===== src/rtl/uart_boot_pkg.sv =====
// Shared types and constants for the UART boot loader.
//   boot_state_t     : boot protocol phase (length, code, acknowledge, data)
//   DEFAULT_ACK_BYTE : byte sent to the host once the code segment is loaded
//   WORD_BYTES       : bytes per assembled little-endian word
package uart_boot_pkg;

    typedef enum logic [1:0] {
        LEN  = 2'd0,
        CODE = 2'd1,
        ACK  = 2'd2,
        DATA = 2'd3
    } boot_state_t;

    localparam logic [7:0] DEFAULT_ACK_BYTE = 8'hAA;
    localparam int         WORD_BYTES       = 4;

endpackage


===== src/rtl/uart_word_packer.sv =====
// Packs a UART byte stream into little-endian 32-bit words.
// The n-th byte of a word lands in word[8n+7:8n]. The word is presented
// combinationally on the cycle its fourth byte arrives.
// Optional feature macro: UART_BOOT_TIMEOUT_EN drops a partial word after
// TIMEOUT_CYCLES idle cycles.
// Ports:
//   clock, reset     : system clock, synchronous active-high reset
//   i_rx_valid/data  : received byte strobe and value
//   o_word_valid     : high for the cycle a word completes
//   o_word           : completed word (valid with o_word_valid)
module uart_word_packer
    import uart_boot_pkg::*;
#(
    parameter int TIMEOUT_CYCLES = 100000
) (
    input  logic        clock,
    input  logic        reset,
    input  logic        i_rx_valid,
    input  logic [7:0]  i_rx_data,
    output logic        o_word_valid,
    output logic [31:0] o_word
);

    if (TIMEOUT_CYCLES < 1) begin : g_bad_timeout
        $error("uart_word_packer: TIMEOUT_CYCLES must be at least 1");
    end

    logic [1:0]  r_index;
    logic [23:0] r_hold;

    // Bytes shift in from the top, so after three bytes r_hold = {b2, b1, b0}.
    assign o_word_valid = i_rx_valid && (r_index == 2'(WORD_BYTES - 1));
    assign o_word       = {i_rx_data, r_hold};

`ifdef UART_BOOT_TIMEOUT_EN
    localparam int TW = $clog2(TIMEOUT_CYCLES + 1);
    logic [TW-1:0] r_idle;

    // Down-counter reloaded on every byte; expiring with a partial word
    // pending discards that partial word.
    always_ff @(posedge clock) begin
        if (reset) begin
            r_index <= 2'd0;
            r_hold  <= 24'd0;
            r_idle  <= '0;
        end else if (i_rx_valid) begin
            r_index <= r_index + 2'd1;
            r_hold  <= {i_rx_data, r_hold[23:8]};
            r_idle  <= TW'(TIMEOUT_CYCLES - 1);
        end else if (r_index != 2'd0) begin
            if (r_idle == '0) begin
                r_index <= 2'd0;
            end else begin
                r_idle <= r_idle - TW'(1);
            end
        end
    end
`else
    always_ff @(posedge clock) begin
        if (reset) begin
            r_index <= 2'd0;
            r_hold  <= 24'd0;
        end else if (i_rx_valid) begin
            r_index <= r_index + 2'd1;
            r_hold  <= {i_rx_data, r_hold[23:8]};
        end
    end
`endif

endmodule


===== src/rtl/uart_boot_loader.sv =====
// UART boot loader front end for the memory controller hub.
// Protocol: one length word N, then min(N, MAX_INSTR_WORDS) instruction
// words, then a single acknowledge byte on the UART transmitter, then
// free-running data words until reset.
// Optional feature macro: UART_BOOT_TIMEOUT_EN (partial-word idle timeout
// in the byte packer).
// Ports:
//   clock, reset          : system clock, synchronous active-high reset
//   rx_valid, rx_data     : received byte strobe and value
//   instr_ready           : pulse, data holds an instruction word
//   mem_ready             : pulse, data holds an input data word
//   data                  : last assembled word
//   program_loaded        : level, set when the acknowledge is issued
//   tx_start, sdata       : one-shot transmit request and byte
//   tx_busy               : UART transmitter busy
module uart_boot_loader
    import uart_boot_pkg::*;
#(
    parameter int         MAX_INSTR_WORDS = 1024,
    parameter logic [7:0] ACK_BYTE        = DEFAULT_ACK_BYTE,
    parameter int         TIMEOUT_CYCLES  = 100000
) (
    input  logic        clock,
    input  logic        reset,
    input  logic        rx_valid,
    input  logic [7:0]  rx_data,
    output logic        instr_ready,
    output logic        mem_ready,
    output logic [31:0] data,
    output logic        program_loaded,
    output logic        tx_start,
    output logic [7:0]  sdata,
    input  logic        tx_busy
);

    localparam int CW = $clog2(MAX_INSTR_WORDS + 1);

    logic          w_word_valid;
    logic [31:0]   w_word;
    logic [CW-1:0] w_clamped;

    boot_state_t   r_state;
    logic [CW-1:0] r_count;
    logic [31:0]   r_data;
    logic          r_instr_ready;
    logic          r_mem_ready;
    logic          r_tx_start;
    logic [7:0]    r_sdata;
    logic          r_program_loaded;

    uart_word_packer #(
        .TIMEOUT_CYCLES (TIMEOUT_CYCLES)
    ) u_packer (
        .clock        (clock),
        .reset        (reset),
        .i_rx_valid   (rx_valid),
        .i_rx_data    (rx_data),
        .o_word_valid (w_word_valid),
        .o_word       (w_word)
    );

    // The full 32-bit length is compared before narrowing to the counter.
    assign w_clamped = (w_word > 32'(MAX_INSTR_WORDS)) ? CW'(MAX_INSTR_WORDS)
                                                       : w_word[CW-1:0];

    always_ff @(posedge clock) begin
        if (reset) begin
            r_state          <= LEN;
            r_count          <= '0;
            r_data           <= 32'd0;
            r_instr_ready    <= 1'b0;
            r_mem_ready      <= 1'b0;
            r_tx_start       <= 1'b0;
            r_sdata          <= 8'd0;
            r_program_loaded <= 1'b0;
        end else begin
            r_instr_ready <= 1'b0;
            r_mem_ready   <= 1'b0;
            r_tx_start    <= 1'b0;

            // Words are classified by the state held before this edge, so a
            // word arriving during ACK is already a data word.
            if (w_word_valid) begin
                r_data <= w_word;
                case (r_state)
                    LEN: begin
                        r_count <= w_clamped;
                        r_state <= (w_clamped == '0) ? ACK : CODE;
                    end
                    CODE: begin
                        r_instr_ready <= 1'b1;
                        r_count       <= r_count - CW'(1);
                        if (r_count == CW'(1)) begin
                            r_state <= ACK;
                        end
                    end
                    default: begin
                        r_mem_ready <= 1'b1;
                    end
                endcase
            end

            // Only reachable from ACK, never from a word-driven transition
            // in the same cycle, so the two state writes cannot collide.
            if ((r_state == ACK) && !tx_busy) begin
                r_tx_start       <= 1'b1;
                r_sdata          <= ACK_BYTE;
                r_program_loaded <= 1'b1;
                r_state          <= DATA;
            end
        end
    end

    assign instr_ready    = r_instr_ready;
    assign mem_ready      = r_mem_ready;
    assign data           = r_data;
    assign tx_start       = r_tx_start;
    assign sdata          = r_sdata;
    assign program_loaded = r_program_loaded;

endmodule


===== config.mk =====
export PLATFORM = asap7
export DESIGN_NAME = uart_boot_loader
export DESIGN_NICKNAME = d
export VERILOG_FILES = /design/src/rtl/uart_boot_pkg.sv /design/src/rtl/uart_word_packer.sv /design/src/rtl/uart_boot_loader.sv
export SDC_FILE = /design/constraint.sdc
export NUM_CORES = 1
export LEC_CHECK = 0
export ABC_CLOCK_PERIOD_IN_PS = 400
export BUFFER_PORTS_ARGS = -buffer_cell BUFx2_ASAP7_75t_R
export CELL_PAD_IN_SITES_DETAIL_PLACEMENT = 0
export CELL_PAD_IN_SITES_GLOBAL_PLACEMENT = 1
export CORE_UTILIZATION = 42
export CORNER = WC
export DETAILED_ROUTE_END_ITERATION = 8
export HOLD_SLACK_MARGIN = 6.0
export PLACE_DENSITY = 0.8
export SETUP_SLACK_MARGIN = 40.0
export SKIP_CTS_REPAIR_TIMING = 1
export SLEW_MARGIN = 20
export SYNTH_ARGS = -nofsm -noshare
export SYNTH_HDL_FRONTEND = slang
export SYNTH_HIERARCHICAL = 1
export SYNTH_MINIMUM_KEEP_SIZE = 0
export SYNTH_SLANG_ARGS = --single-unit

===== constraint.sdc =====
# times in ps, capacitances in fF
create_clock -name clock -period 400 [get_ports clock]
set_input_delay 60 -clock clock [delete_from_list [all_inputs] [get_ports clock]]
set_output_delay 60 -clock clock [all_outputs]
set_load 1 [all_outputs]

# --- Word level (Yosys, flattened, before mapping) ---
# Index checks and enable logic that the tools add are counted.
# W data, S select, Z words.
word_totals:
  in_bits: 12
  out_inout_bits: 44
  reg_bits: 76
  elab_cells: 41
classes:
  magnitude_cmp: 1
  n_mux: 10
  n_eq_ne: 5
  bitwise: 1
  n_addsub: 2
  n_reduce_logical: 12
op_table:
  columns: ["cell", "count"]
  rows:
  - ["$gt A32 B11 Y1 const B", 1]
  - ["$pmux W11 S2", 1]
  - ["$eq A11 B1 Y1 const B", 1]
  - ["$logic_not A11 Y1", 1]
  - ["$mux W11", 1]
  - ["$sub A11 B1 Y11 const B", 1]
  - ["$mux W2", 4]
  - ["$eq A2 B2 Y1 const B", 2]
  - ["$pmux W2 S2", 1]
  - ["$reduce_bool A2 Y1", 2]
  - ["$reduce_or A2 Y1", 2]
  - ["$mux W1", 3]
  - ["$ne A3 B3 Y1 const B", 1]
  - ["$reduce_and A3 Y1", 1]
  - ["$reduce_bool A3 Y1", 1]
  - ["$add A2 B1 Y2 const B", 1]
  - ["$eq A2 B1 Y1 const B", 1]
  - ["$logic_and A1 B1 Y1", 2]
  - ["$logic_not A2 Y1", 1]
  - ["$reduce_and A2 Y1", 1]
  - ["$logic_not A1 Y1", 1]
  - ["$not A1 Y1", 1]

# --- Depth between registers and ports, before layout ---
# Gate-level depths: netlist of the first run.
logic_depth:
  depth_word: 7
  depth_mapped: 9

# --- Hierarchy ---
# Netlist of the first run, hierarchy kept.
by_module_without_submodules:
  columns: ["module", "cells_each", "area_each_um2", "instances"]
  rows:
  - ["uart_boot_loader", 320, 38.856, 1]
  - ["uart_word_packer", 144, 19.202, 1]

# --- Least setup slack after synthesis of the first run ---
# Ideal clock, no wire load.
synth_path:
  kind: "register to register"
  from: "reg u_packer.r_hold[21]"
  to: "reg r_count[0]"
  t_arrival_ps: 382.8
  t_required_ps: 370.2
  period_less_slack_ps: 412.6
  path_slack_ps: -12.6
  path_stages_with_launch: 7
  setup_ps: 29.8
  path_cell_list: "DFFHQNx1 > INVx1 > OR4x2 > OR4x1 > BUFx6f > OR5x1 > OAI22x1"
synth_via:
  elab_chain_cells: 3
synth_rtl:
  columns: ["element", "line", "source"]
  rows:
  - ["from (decl)", "uart_word_packer.sv:29", "logic [23:0] r_hold;"]
  - ["from (signal assigned)", "uart_word_packer.sv:65", "r_hold <= {i_rx_data, r_hold[23:8]};"]
  - ["$gt A32 B11 Y1", "uart_boot_loader.sv:63", "assign w_clamped = (w_word > 32'(MAX_INSTR_WORDS)) ? CW'(MAX_INSTR_WORDS)"]
  - ["$mux W11", "uart_boot_loader.sv:63", null]
  - ["$pmux W11 S2", "uart_boot_loader.sv:85", "case (r_state)"]
  - ["to (signal assigned)", "uart_boot_loader.sv:87", "r_count <= w_clamped;"]
  - ["to (signal assigned)", "uart_boot_loader.sv:92", "r_count <= r_count - CW'(1);"]
  - ["to (decl)", "uart_boot_loader.sv:43", "logic [CW-1:0] r_count;"]
# No other way between the ends.
# A chain may end at the register's enable or synchronous reset.

# --- Worst setup path after layout of the first run ---
layout_path:
  from: "reg u_packer.r_hold[18]"
  to: "reg r_count[2]"
# Same word-level chain as after synthesis.

==> results of run 1 <==
[layout make-up]
class                           count  area share, %
Tie cell                            4         0.2900
Multi-Input combinational cell    213          38.88
Inverter                           77          5.848
Sequential cell                    75          36.25
Timing Repair Buffer               96          11.91
Tap cell                           86          4.157
Clock inverter                      1         0.1208
Clock buffer                       15          2.537
[worst reg2reg max path: stages, from the launching register on]
cell and delay (ps):
DFFHQNx1 85, INVx1 22, OR4x2 74, OR4x1 78, BUFx3 41, OR4x1 55, AOI221x1 24
[worst paths after layout]
check | from | endpoint | slack [ps] | depth (start not counted)
min | rx_data[5] | data[29] | 19 | 2
max reg2reg | u_packer/r_hold[18] | r_count[2] | -3 | 6
max | u_packer/r_hold[18] | r_count[2] | -3 | 6
min reg2reg | u_packer/r_hold[1] | r_count[1] | 100 | 3
[per-stage QoR]
stage,power [mW],utilization (%),worst slack (ps)
2_1_floorplan,0.2359,-,-4.033
5_1_grt,0.3474,44.35,-14.05
3_3_place_gp,0.2338,42.61,7.291
3_5_place_dp,0.2342,42.61,-0.8264
6_report,0.3380,44.35,-3.235
4_1_cts,0.3369,43.79,-7.200
[kinds of logic (layout without fill, tap and decap cells)]
logic type / count (synthesis) / count (layout) / synth area share (%)
AO/OA/AOI/OAI: 93 / 93 / 19.76
flip-flops: 75 / 75 / 37.67
other: 1 / 4 / 0.07534
AND/OR/NAND/NOR: 115 / 115 / 19.26
XOR/XNOR: 5 / 5 / 1.381
buffers and inverters: 175 / 189 / 21.85
[per-layer routing]
| metal | routed length (microns) | track usage, % |
|---|---|---|
| M2 | 429 | 16.08 |
| M3 | 461 | 12.23 |
| M4 | 87 | 1.843 |
| M5 | 36 | 2.702 |
| M6 | 0 | 0 |
| M7 | 0 | 0 |
[flip-flops by register name (all words and copies together), names as in the netlist]
signal and flops:
u_packer/r_hold 24, r_state 2, data 32, tx_start 1
u_packer/r_index 2, program_loaded 1, r_count 11, instr_ready 1
mem_ready 1
[cells in the mapped netlist (3+ instances only)]
master	count	area share [%]
BUFx12f	4	1.8
AO21x1	4	0.60
OR3x1	8	1.2
DFFHQNx1	75	38
BUFx3	8	1.2
AND2x2	5	0.75
NAND2x1	60	9.0
OA211x2	59	12
AND5x1	3	0.60
BUFx2	70	8.8
AND4x1	9	1.6
XOR2x2	3	0.83
AOI21x1	4	0.80
AND3x1	4	0.60
BUFx6f	16	4.0
OR4x1	11	1.9
OA21x2	8	1.4
INVx1	74	5.6
AOI221x1	5	1.8
OR5x1	5	1.0
NOR3x1	3	0.83
[where the power goes]
part	switching, mW	total (mW)	internal (mW)
logic	0.0224	0.0434	0.0205
clock network	0.0572	0.109	0.0517
registers	0.00359	0.186	0.182
==> results_dict.tcl, run 1 <==
set metrics [dict create \
    cp_slowest_cell "DFFHQNx1" \
    drc 0 \
    first_global_vias 3459 \
    die_w_microns 13.76 \
    clk-insertion-delay-late_ps 91 \
    num_antenna_cells 0 \
    drtIter0Drc 95 \
    syn_area_sq_um 58.06 \
    ys_seq_elements 75 \
    grt_pass1_wl_microns 1651 \
    slew_violations 0 \
    drtPass1Iterations 4 \
    max_stage_delay_ps 85 \
    num_io_pins 56 \
    rows 43 \
    htreeDepth 3 \
    max_slew_margin_pct 35.93 \
    core_area_sq_um 136.0 \
    post-place-cells 542 \
    setup_viol 2 \
    root_buffer "BUFx4" \
    viasPerCell 6.492 \
    synthCells 464 \
    yosysWarnings 33 \
    crit_family "simple AND/OR/NAND/NOR gates" \
    clkSlewWorstSetupHoldPaths_ps 35 \
    yosys_most_used_dff "DFFHQNx1" \
    area_growth_pct 3.917 \
    grt_max_degree 37 \
    cts_sinks 75 \
    drive_gt1_share_pct 42.20 \
    vdd_drop_max_mv 1.536 \
    critPathKind "reg2reg" \
    required_ps 467 \
    tightest_slew_ps 205.0 \
    violations "setup timing" \
    fmax_ghz 2.480 \
    layout_common_cells "93 x BUFx2, 75 x DFFHQNx1, 72 x INVx1" \
    wl_microns 1014 \
    period_needed_ps 403.2 \
    synthDistinctLibCells 39 \
    tns_ps -5.222 \
    die_y_microns 13.76 \
    endpoint_kind "flip-flop" \
    seq_area_sq_um 21.87 \
    critPathLaunchType "flip-flop" \
    async_flop_share_pct 0 \
    path_cells "INVx1 > OR4x2 > OR4x1 > BUFx3 > OR4x1 > AOI221x1" \
    status "complete, but fails checks" \
    finalCritPeriodShare_pct 100.8 \
    avgRoutedWirePerCell_microns 1.788 \
    numCtsBuffers 9 \
    arrival_ps 470 \
    p_leak_nw 796.1 \
    min_path_type "in2reg" \
    initial_utilization_pct 42.68 \
    rsz0062_at_grt "yes" \
    crit_top_cell "OR4x1" \
    critPathBufInv 2 \
    fillCellCount 703 \
    grtUsageTotal_pct 6.678 \
    yosysSeqAreaShare_pct 37.67 \
    globalplace.congestion 0.5381 \
    hold_slack_ps 18.92 \
    ant_nets 0 \
    p_per_area_nw_per_um2 5602 \
    final_cells 567 \
    port-buffer-count 51 \
    num-nets-final 488 \
    postSynthAreaPerCell_sq_um 0.1251 \
    final_hold_viol_count 0 \
    setup_slack_ps -3.235 \
    multi_input_area_sq_um 23.46 \
    drv_cap 0 \
    design_area_sq_um 60.33 \
    skew_ps 5.624 \
    vias 3681 \
    cts.path.max_buffers 2 \
    final_common_cell "BUFx2" \
    tritoncts "done" \
    dieArea_sq_um 189.3 \
    path_max_fanout 5 \
    grt_overflow 0 \
    dp_hpwl_microns 773.4 \
    dpl_cell_area_sq_um 57.97 \
]
(Power assumes the default switching activity.)
==> run 2, diff against run 1 <==
--- a/config.mk
+++ b/config.mk
@@ -13,7 +13,7 @@
 export CORNER = WC
 export DETAILED_ROUTE_END_ITERATION = 8
 export HOLD_SLACK_MARGIN = 6.0
-export PLACE_DENSITY = 0.8
+export PLACE_DENSITY = 0.78
 export SETUP_SLACK_MARGIN = 40.0
 export SKIP_CTS_REPAIR_TIMING = 1
 export SLEW_MARGIN = 20
==> run 2 against run 1 <==
The run now ends clean. Routed wire length grew 0.69%. Via count increased by 0.52%. Worst setup slack improved by 11 ps. Highest routed layer unchanged. Register-to-register slack gained 11 ps.
==> results_dict.tcl, run 2 (synthesis gave the netlist of run 1 again) <==
set metrics [dict create \
    p_comb_share_pct 12.2 \
    dieArea_sq_um 189.3 \
    r2r-start "u_packer/r_hold[21]" \
    multi_input_area_sq_um 23.58 \
    p_int_uw 267.5 \
    setup_slack_ps 7.330 \
    drtIter0Drc 99 \
    finalCritPeriodShare_pct 98.17 \
    timing.rr.end "r_count[3]" \
    clk-insertion-delay-late_ps 91 \
    fmax_ghz 2.547 \
    cts.path.max_buffers 2 \
    period_needed_ps 392.7 \
    critPathLaunchType "flip-flop" \
    fillCellCount 703 \
    slew_violations 0 \
    ant_nets 0 \
    drtPass1Iterations 4 \
    tritoncts "done" \
    regToRegSetupSlack_ps 7 \
    grt_overflow 0 \
    pwr-share-seq_pct 52.9 \
    htreeDepth 3 \
    critPathKind "reg2reg" \
    status "complete, no violations" \
    die_w_microns 13.76 \
    vias 3700 \
    numCtsBuffers 9 \
    root_buffer "BUFx4" \
    netSwitchingFraction_pct 23.59 \
    num_antenna_cells 0 \
    min_to "data[24]" \
    grt_pass1_wl_microns 1630 \
    min_from "rx_data[0]" \
    dp_hpwl_microns 776.5 \
    num-nets-final 486 \
    power_uw 351.2 \
    layout_common_cells "88 x BUFx2, 75 x DFFHQNx1, 73 x INVx1" \
    arrival_ps 458 \
    endpoint_kind "flip-flop" \
    dpl_cell_area_sq_um 58.10 \
    avgRoutedWirePerCell_microns 1.810 \
    rsz0062_at_grt "yes" \
    wl_m4_microns 80 \
    tns_ps 0 \
    post-place-ws_ps 12.61 \
    tightest_slew_ps 209.0 \
    min_path_type "in2reg" \
    max_slew_margin_pct 34.68 \
    p_switching_uw 82.84 \
    required_ps 465 \
    final_cells 564 \
    first_global_vias 3441 \
    final_hold_viol_count 0 \
    port-buffer-count 51 \
    path_max_fanout 8 \
    hold_depth 2 \
    seq_area_sq_um 21.87 \
    clkSlewWorstSetupHoldPaths_ps 34 \
    wl_m2_microns 455 \
    p_per_area_nw_per_um2 5788 \
    largest_register_ffs 32 \
    design_area_sq_um 60.67 \
    core_area_sq_um 136.0 \
    vdd_drop_max_mv 1.664 \
    cts_sinks 75 \
    drc 0 \
    final_common_cell "BUFx2" \
    grt_max_degree 34 \
    num_io_pins 56 \
    post-place-cells 543 \
    p_leak_nw 813.0 \
    initial_utilization_pct 42.68 \
    setup_viol 0 \
    drv_cap 0 \
    globalplace.congestion 0.5422 \
    skew_ps 5.889 \
    routed.top_layer "M5" \
    clkPwrFrac_pct 34.9 \
    area_growth_pct 4.494 \
    rows 43 \
    viasPerCell 6.560 \
    route.m3.wl_microns 449 \
    reg2reg_depth 6 \
    grtUsageTotal_pct 6.627 \
    die_y_microns 13.76 \
    wl_microns 1021 \
    drive_gt1_share_pct 41.84 \
]
## run 2: worst max-delay path: stages (launching register included)
cell and delay [ps]:
DFFHQNx1 84, INVx1 20, OR4x2 74, OR4x1 70
BUFx6f 39, OR4x1 54, AOI221x1 25
## run 2: cell type report
type                    instances  area share (%)
clock buffers                  15           3.052
well taps                      86           4.134
inverters                      77           5.792
tie cells                       4          0.2884
flip-flops and latches         75           36.05
repair buffers                 94           11.82
multi-input cells             213           38.86
## run 2: worst max path at each step
stage                                   start         end  slack (ps)  cells past startpoint
after CTS                 u_packer/r_hold[21]  r_count[3]           4                      6
after global routing      u_packer/r_hold[21]  r_count[2]          -1                      6
after floorplan           u_packer/r_hold[21]  r_count[1]          -4                      6
final                     u_packer/r_hold[21]  r_count[3]           7                      6
after detailed placement  u_packer/r_hold[21]  r_count[3]          13                      6
after global placement    u_packer/r_hold[21]  r_count[4]          18                      6
## run 2: per-layer routing
layer | track usage, % | vias up
M1 | - | 1492
M2 | 16.22 | 1990
M3 | 11.68 | 181
M4 | 2.237 | 37
M5 | 2.529 | 0
M6 | 0 | 0
M7 | 0 | -
## run 2: power groups by stage
stage	clock (mW)	combinational (mW)	sequential, mW
after global routing	0.130	0.0453	0.186
final	0.123	0.0429	0.186
after global placement	0	0.0416	0.192
after floorplan	0	0.0431	0.193
after detailed placement	0	0.0418	0.193
after CTS	0.124	0.0420	0.186
## run 2: metrics by stage
stage	utilization, %	hold WS, ps
after floorplan	-	54.84
after global placement	42.71	96.71
after detailed placement	42.71	98.50
after CTS	44.07	2.037
after global routing	44.59	14.59
final	44.59	20.99
==> run 3, diff against run 2 <==
--- a/config.mk
+++ b/config.mk
@@ -13,7 +13,7 @@
 export CORNER = WC
 export DETAILED_ROUTE_END_ITERATION = 8
 export HOLD_SLACK_MARGIN = 6.0
-export PLACE_DENSITY = 0.78
+export PLACE_DENSITY = 0.89
 export SETUP_SLACK_MARGIN = 40.0
 export SKIP_CTS_REPAIR_TIMING = 1
 export SLEW_MARGIN = 20
==> run 3 against run 2 <==
Flip-flop and latch count stayed put. Die area stayed put. Critical path depth stayed put. Via count is 1.9% higher. First-iteration DRC count is 35% higher. Maximum frequency is 1.3% lower. Global-route usage is 0.065 points lower. Register-to-register slack worse by 5 ps. Cell count is 0.18% lower. Critical endpoint unchanged. Largest cell class unchanged. Highest routed layer unchanged.
==> results_dict.tcl, run 3 (synthesis gave the netlist of run 1 again) <==
set metrics [dict create \
    grt_pass1_wl_microns 1618 \
    setup_viol 0 \
    post-place-ws_ps 13.88 \
    core_area_sq_um 136.0 \
    rsz0062_at_grt "yes" \
    num_antenna_cells 0 \
    min_to "data[25]" \
    final_common_cell "BUFx2" \
    grt-busiest-layer "M2" \
    vias 3770 \
    use_m4_pct 1.553 \
    dieArea_sq_um 189.3 \
    layout_common_cells "87 x BUFx2, 75 x DFFHQNx1, 72 x INVx1" \
    largest_register_ffs 32 \
    area_growth_pct 4.570 \
    grtUsageTotal_pct 6.561 \
    final_util_pct 44.63 \
    ant_nets 0 \
    min_path_type "in2reg" \
    avgRoutedWirePerCell_microns 1.787 \
    drive_gt1_share_pct 41.93 \
    tritoncts "done" \
    clkSlewWorstSetupHoldPaths_ps 36 \
    drtPass1Iterations 4 \
    endpoint_kind "flip-flop" \
    drv_cap 0 \
    initial_utilization_pct 42.68 \
    dp_hpwl_microns 757.9 \
    drc 0 \
    setup_slack_ps 2.265 \
    die_y_microns 13.76 \
    grt_max_degree 43 \
    cp_slowest_cell "DFFHQNx1" \
    die_w_microns 13.76 \
    wl_microns 1006 \
    min_from "rx_data[1]" \
    hold_depth 2 \
    finalCritPeriodShare_pct 99.43 \
    p_leak_nw 814.2 \
    fillCellCount 673 \
    reg2reg_depth 6 \
    path_max_fanout 8 \
    rows 43 \
    status "complete, no violations" \
    path_cells "INVx1 > OR4x2 > OR4x1 > BUFx6f > OR4x1 > AOI221x1" \
    regToRegSetupSlack_ps 2 \
    first_global_vias 3592 \
    required_ps 467 \
    power_uw 357.1 \
    grt_use_m2_pct 14.88 \
    num-nets-final 485 \
    max_stage_delay_ps 86 \
    final_hold_viol_count 0 \
    critPathKind "reg2reg" \
    root_buffer "BUFx4" \
    arrival_ps 465 \
    period_needed_ps 397.7 \
    clk-insertion-delay-late_ps 93 \
    slew_violations 0 \
    vdd_drop_max_mv 1.775 \
    r2r-start "u_packer/r_hold[21]" \
    tightest_slew_ps 208.4 \
    use_m3_pct 12.16 \
    critPathLaunchType "flip-flop" \
    timing.rr.end "r_count[3]" \
    viasPerCell 6.696 \
    max_slew_margin_pct 34.88 \
    crit_top_cell "OR4x1" \
    num_io_pins 56 \
    globalplace.congestion 0.5774 \
    cts.path.max_buffers 2 \
    grt_overflow 0 \
    p_per_area_nw_per_um2 5882 \
    cts_sinks 75 \
    numCtsBuffers 9 \
    drtIter0Drc 134 \
    skew_ps 6.628 \
    port-buffer-count 51 \
    htreeDepth 3 \
    fmax_ghz 2.514 \
]
-- run 3: power breakdown --
part           leakage [nW]  switching [mW]  internal (mW)
sequential              196         0.00361          0.182
combinational           583          0.0225         0.0210
clock                  34.7          0.0605         0.0669
-- run 3: layer usage --
metal / vias to the layer above / routed length (microns)
M1: 1490 / -
M5: 0 / 60
M3: 219 / 469
M2: 2001 / 391
M4: 60 / 84
M7: - / 0
M6: 0 / 0
-- run 3: worst max-delay path by stage --
stage / from / end / cells after the start
after floorplan: u_packer/r_hold[21] / r_count[1] / 6
after global placement: rx_valid / r_count[6] / 8
after detailed placement: u_packer/r_hold[21] / r_count[3] / 6
after CTS: u_packer/r_hold[21] / r_count[3] / 6
after global routing: u_packer/r_hold[20] / r_count[2] / 6
final: u_packer/r_hold[21] / r_count[3] / 6
-- run 3: final cells by class --
class,count,area [sq um],share of cell area [%]
inverter,77,3.528,5.812
sequential,75,21.87,36.02
timing repair buffer,93,7.232,11.91
multi-input combinational,213,23.47,38.66
tap,86,2.508,4.131
clock buffer,13,1.750,2.882
tie,4,0.1750,0.2882
clock inverter,2,0.1750,0.2882
-- run 3: stage by stage --
step,std cells,setup TNS (ps),area [sq um],hold slack [ps]
floorplan,467,-7.897,58.29,54.84
CTS,556,0,59.98,0.05688
global placement,541,0,58.06,99.06
global route,563,-15.23,60.71,10.18
finish,563,0,60.71,17.10
detailed placement,541,0,58.06,99.85
-- run 3: worst max-delay path, delay by kind of cell (launching register included) --
family / cells / cell delay (ps)
flip-flops: 1 / 86
buffers and inverters: 2 / 59
AND/OR/NAND/NOR: 3 / 204
AO/OA/AOI/OAI: 1 / 24
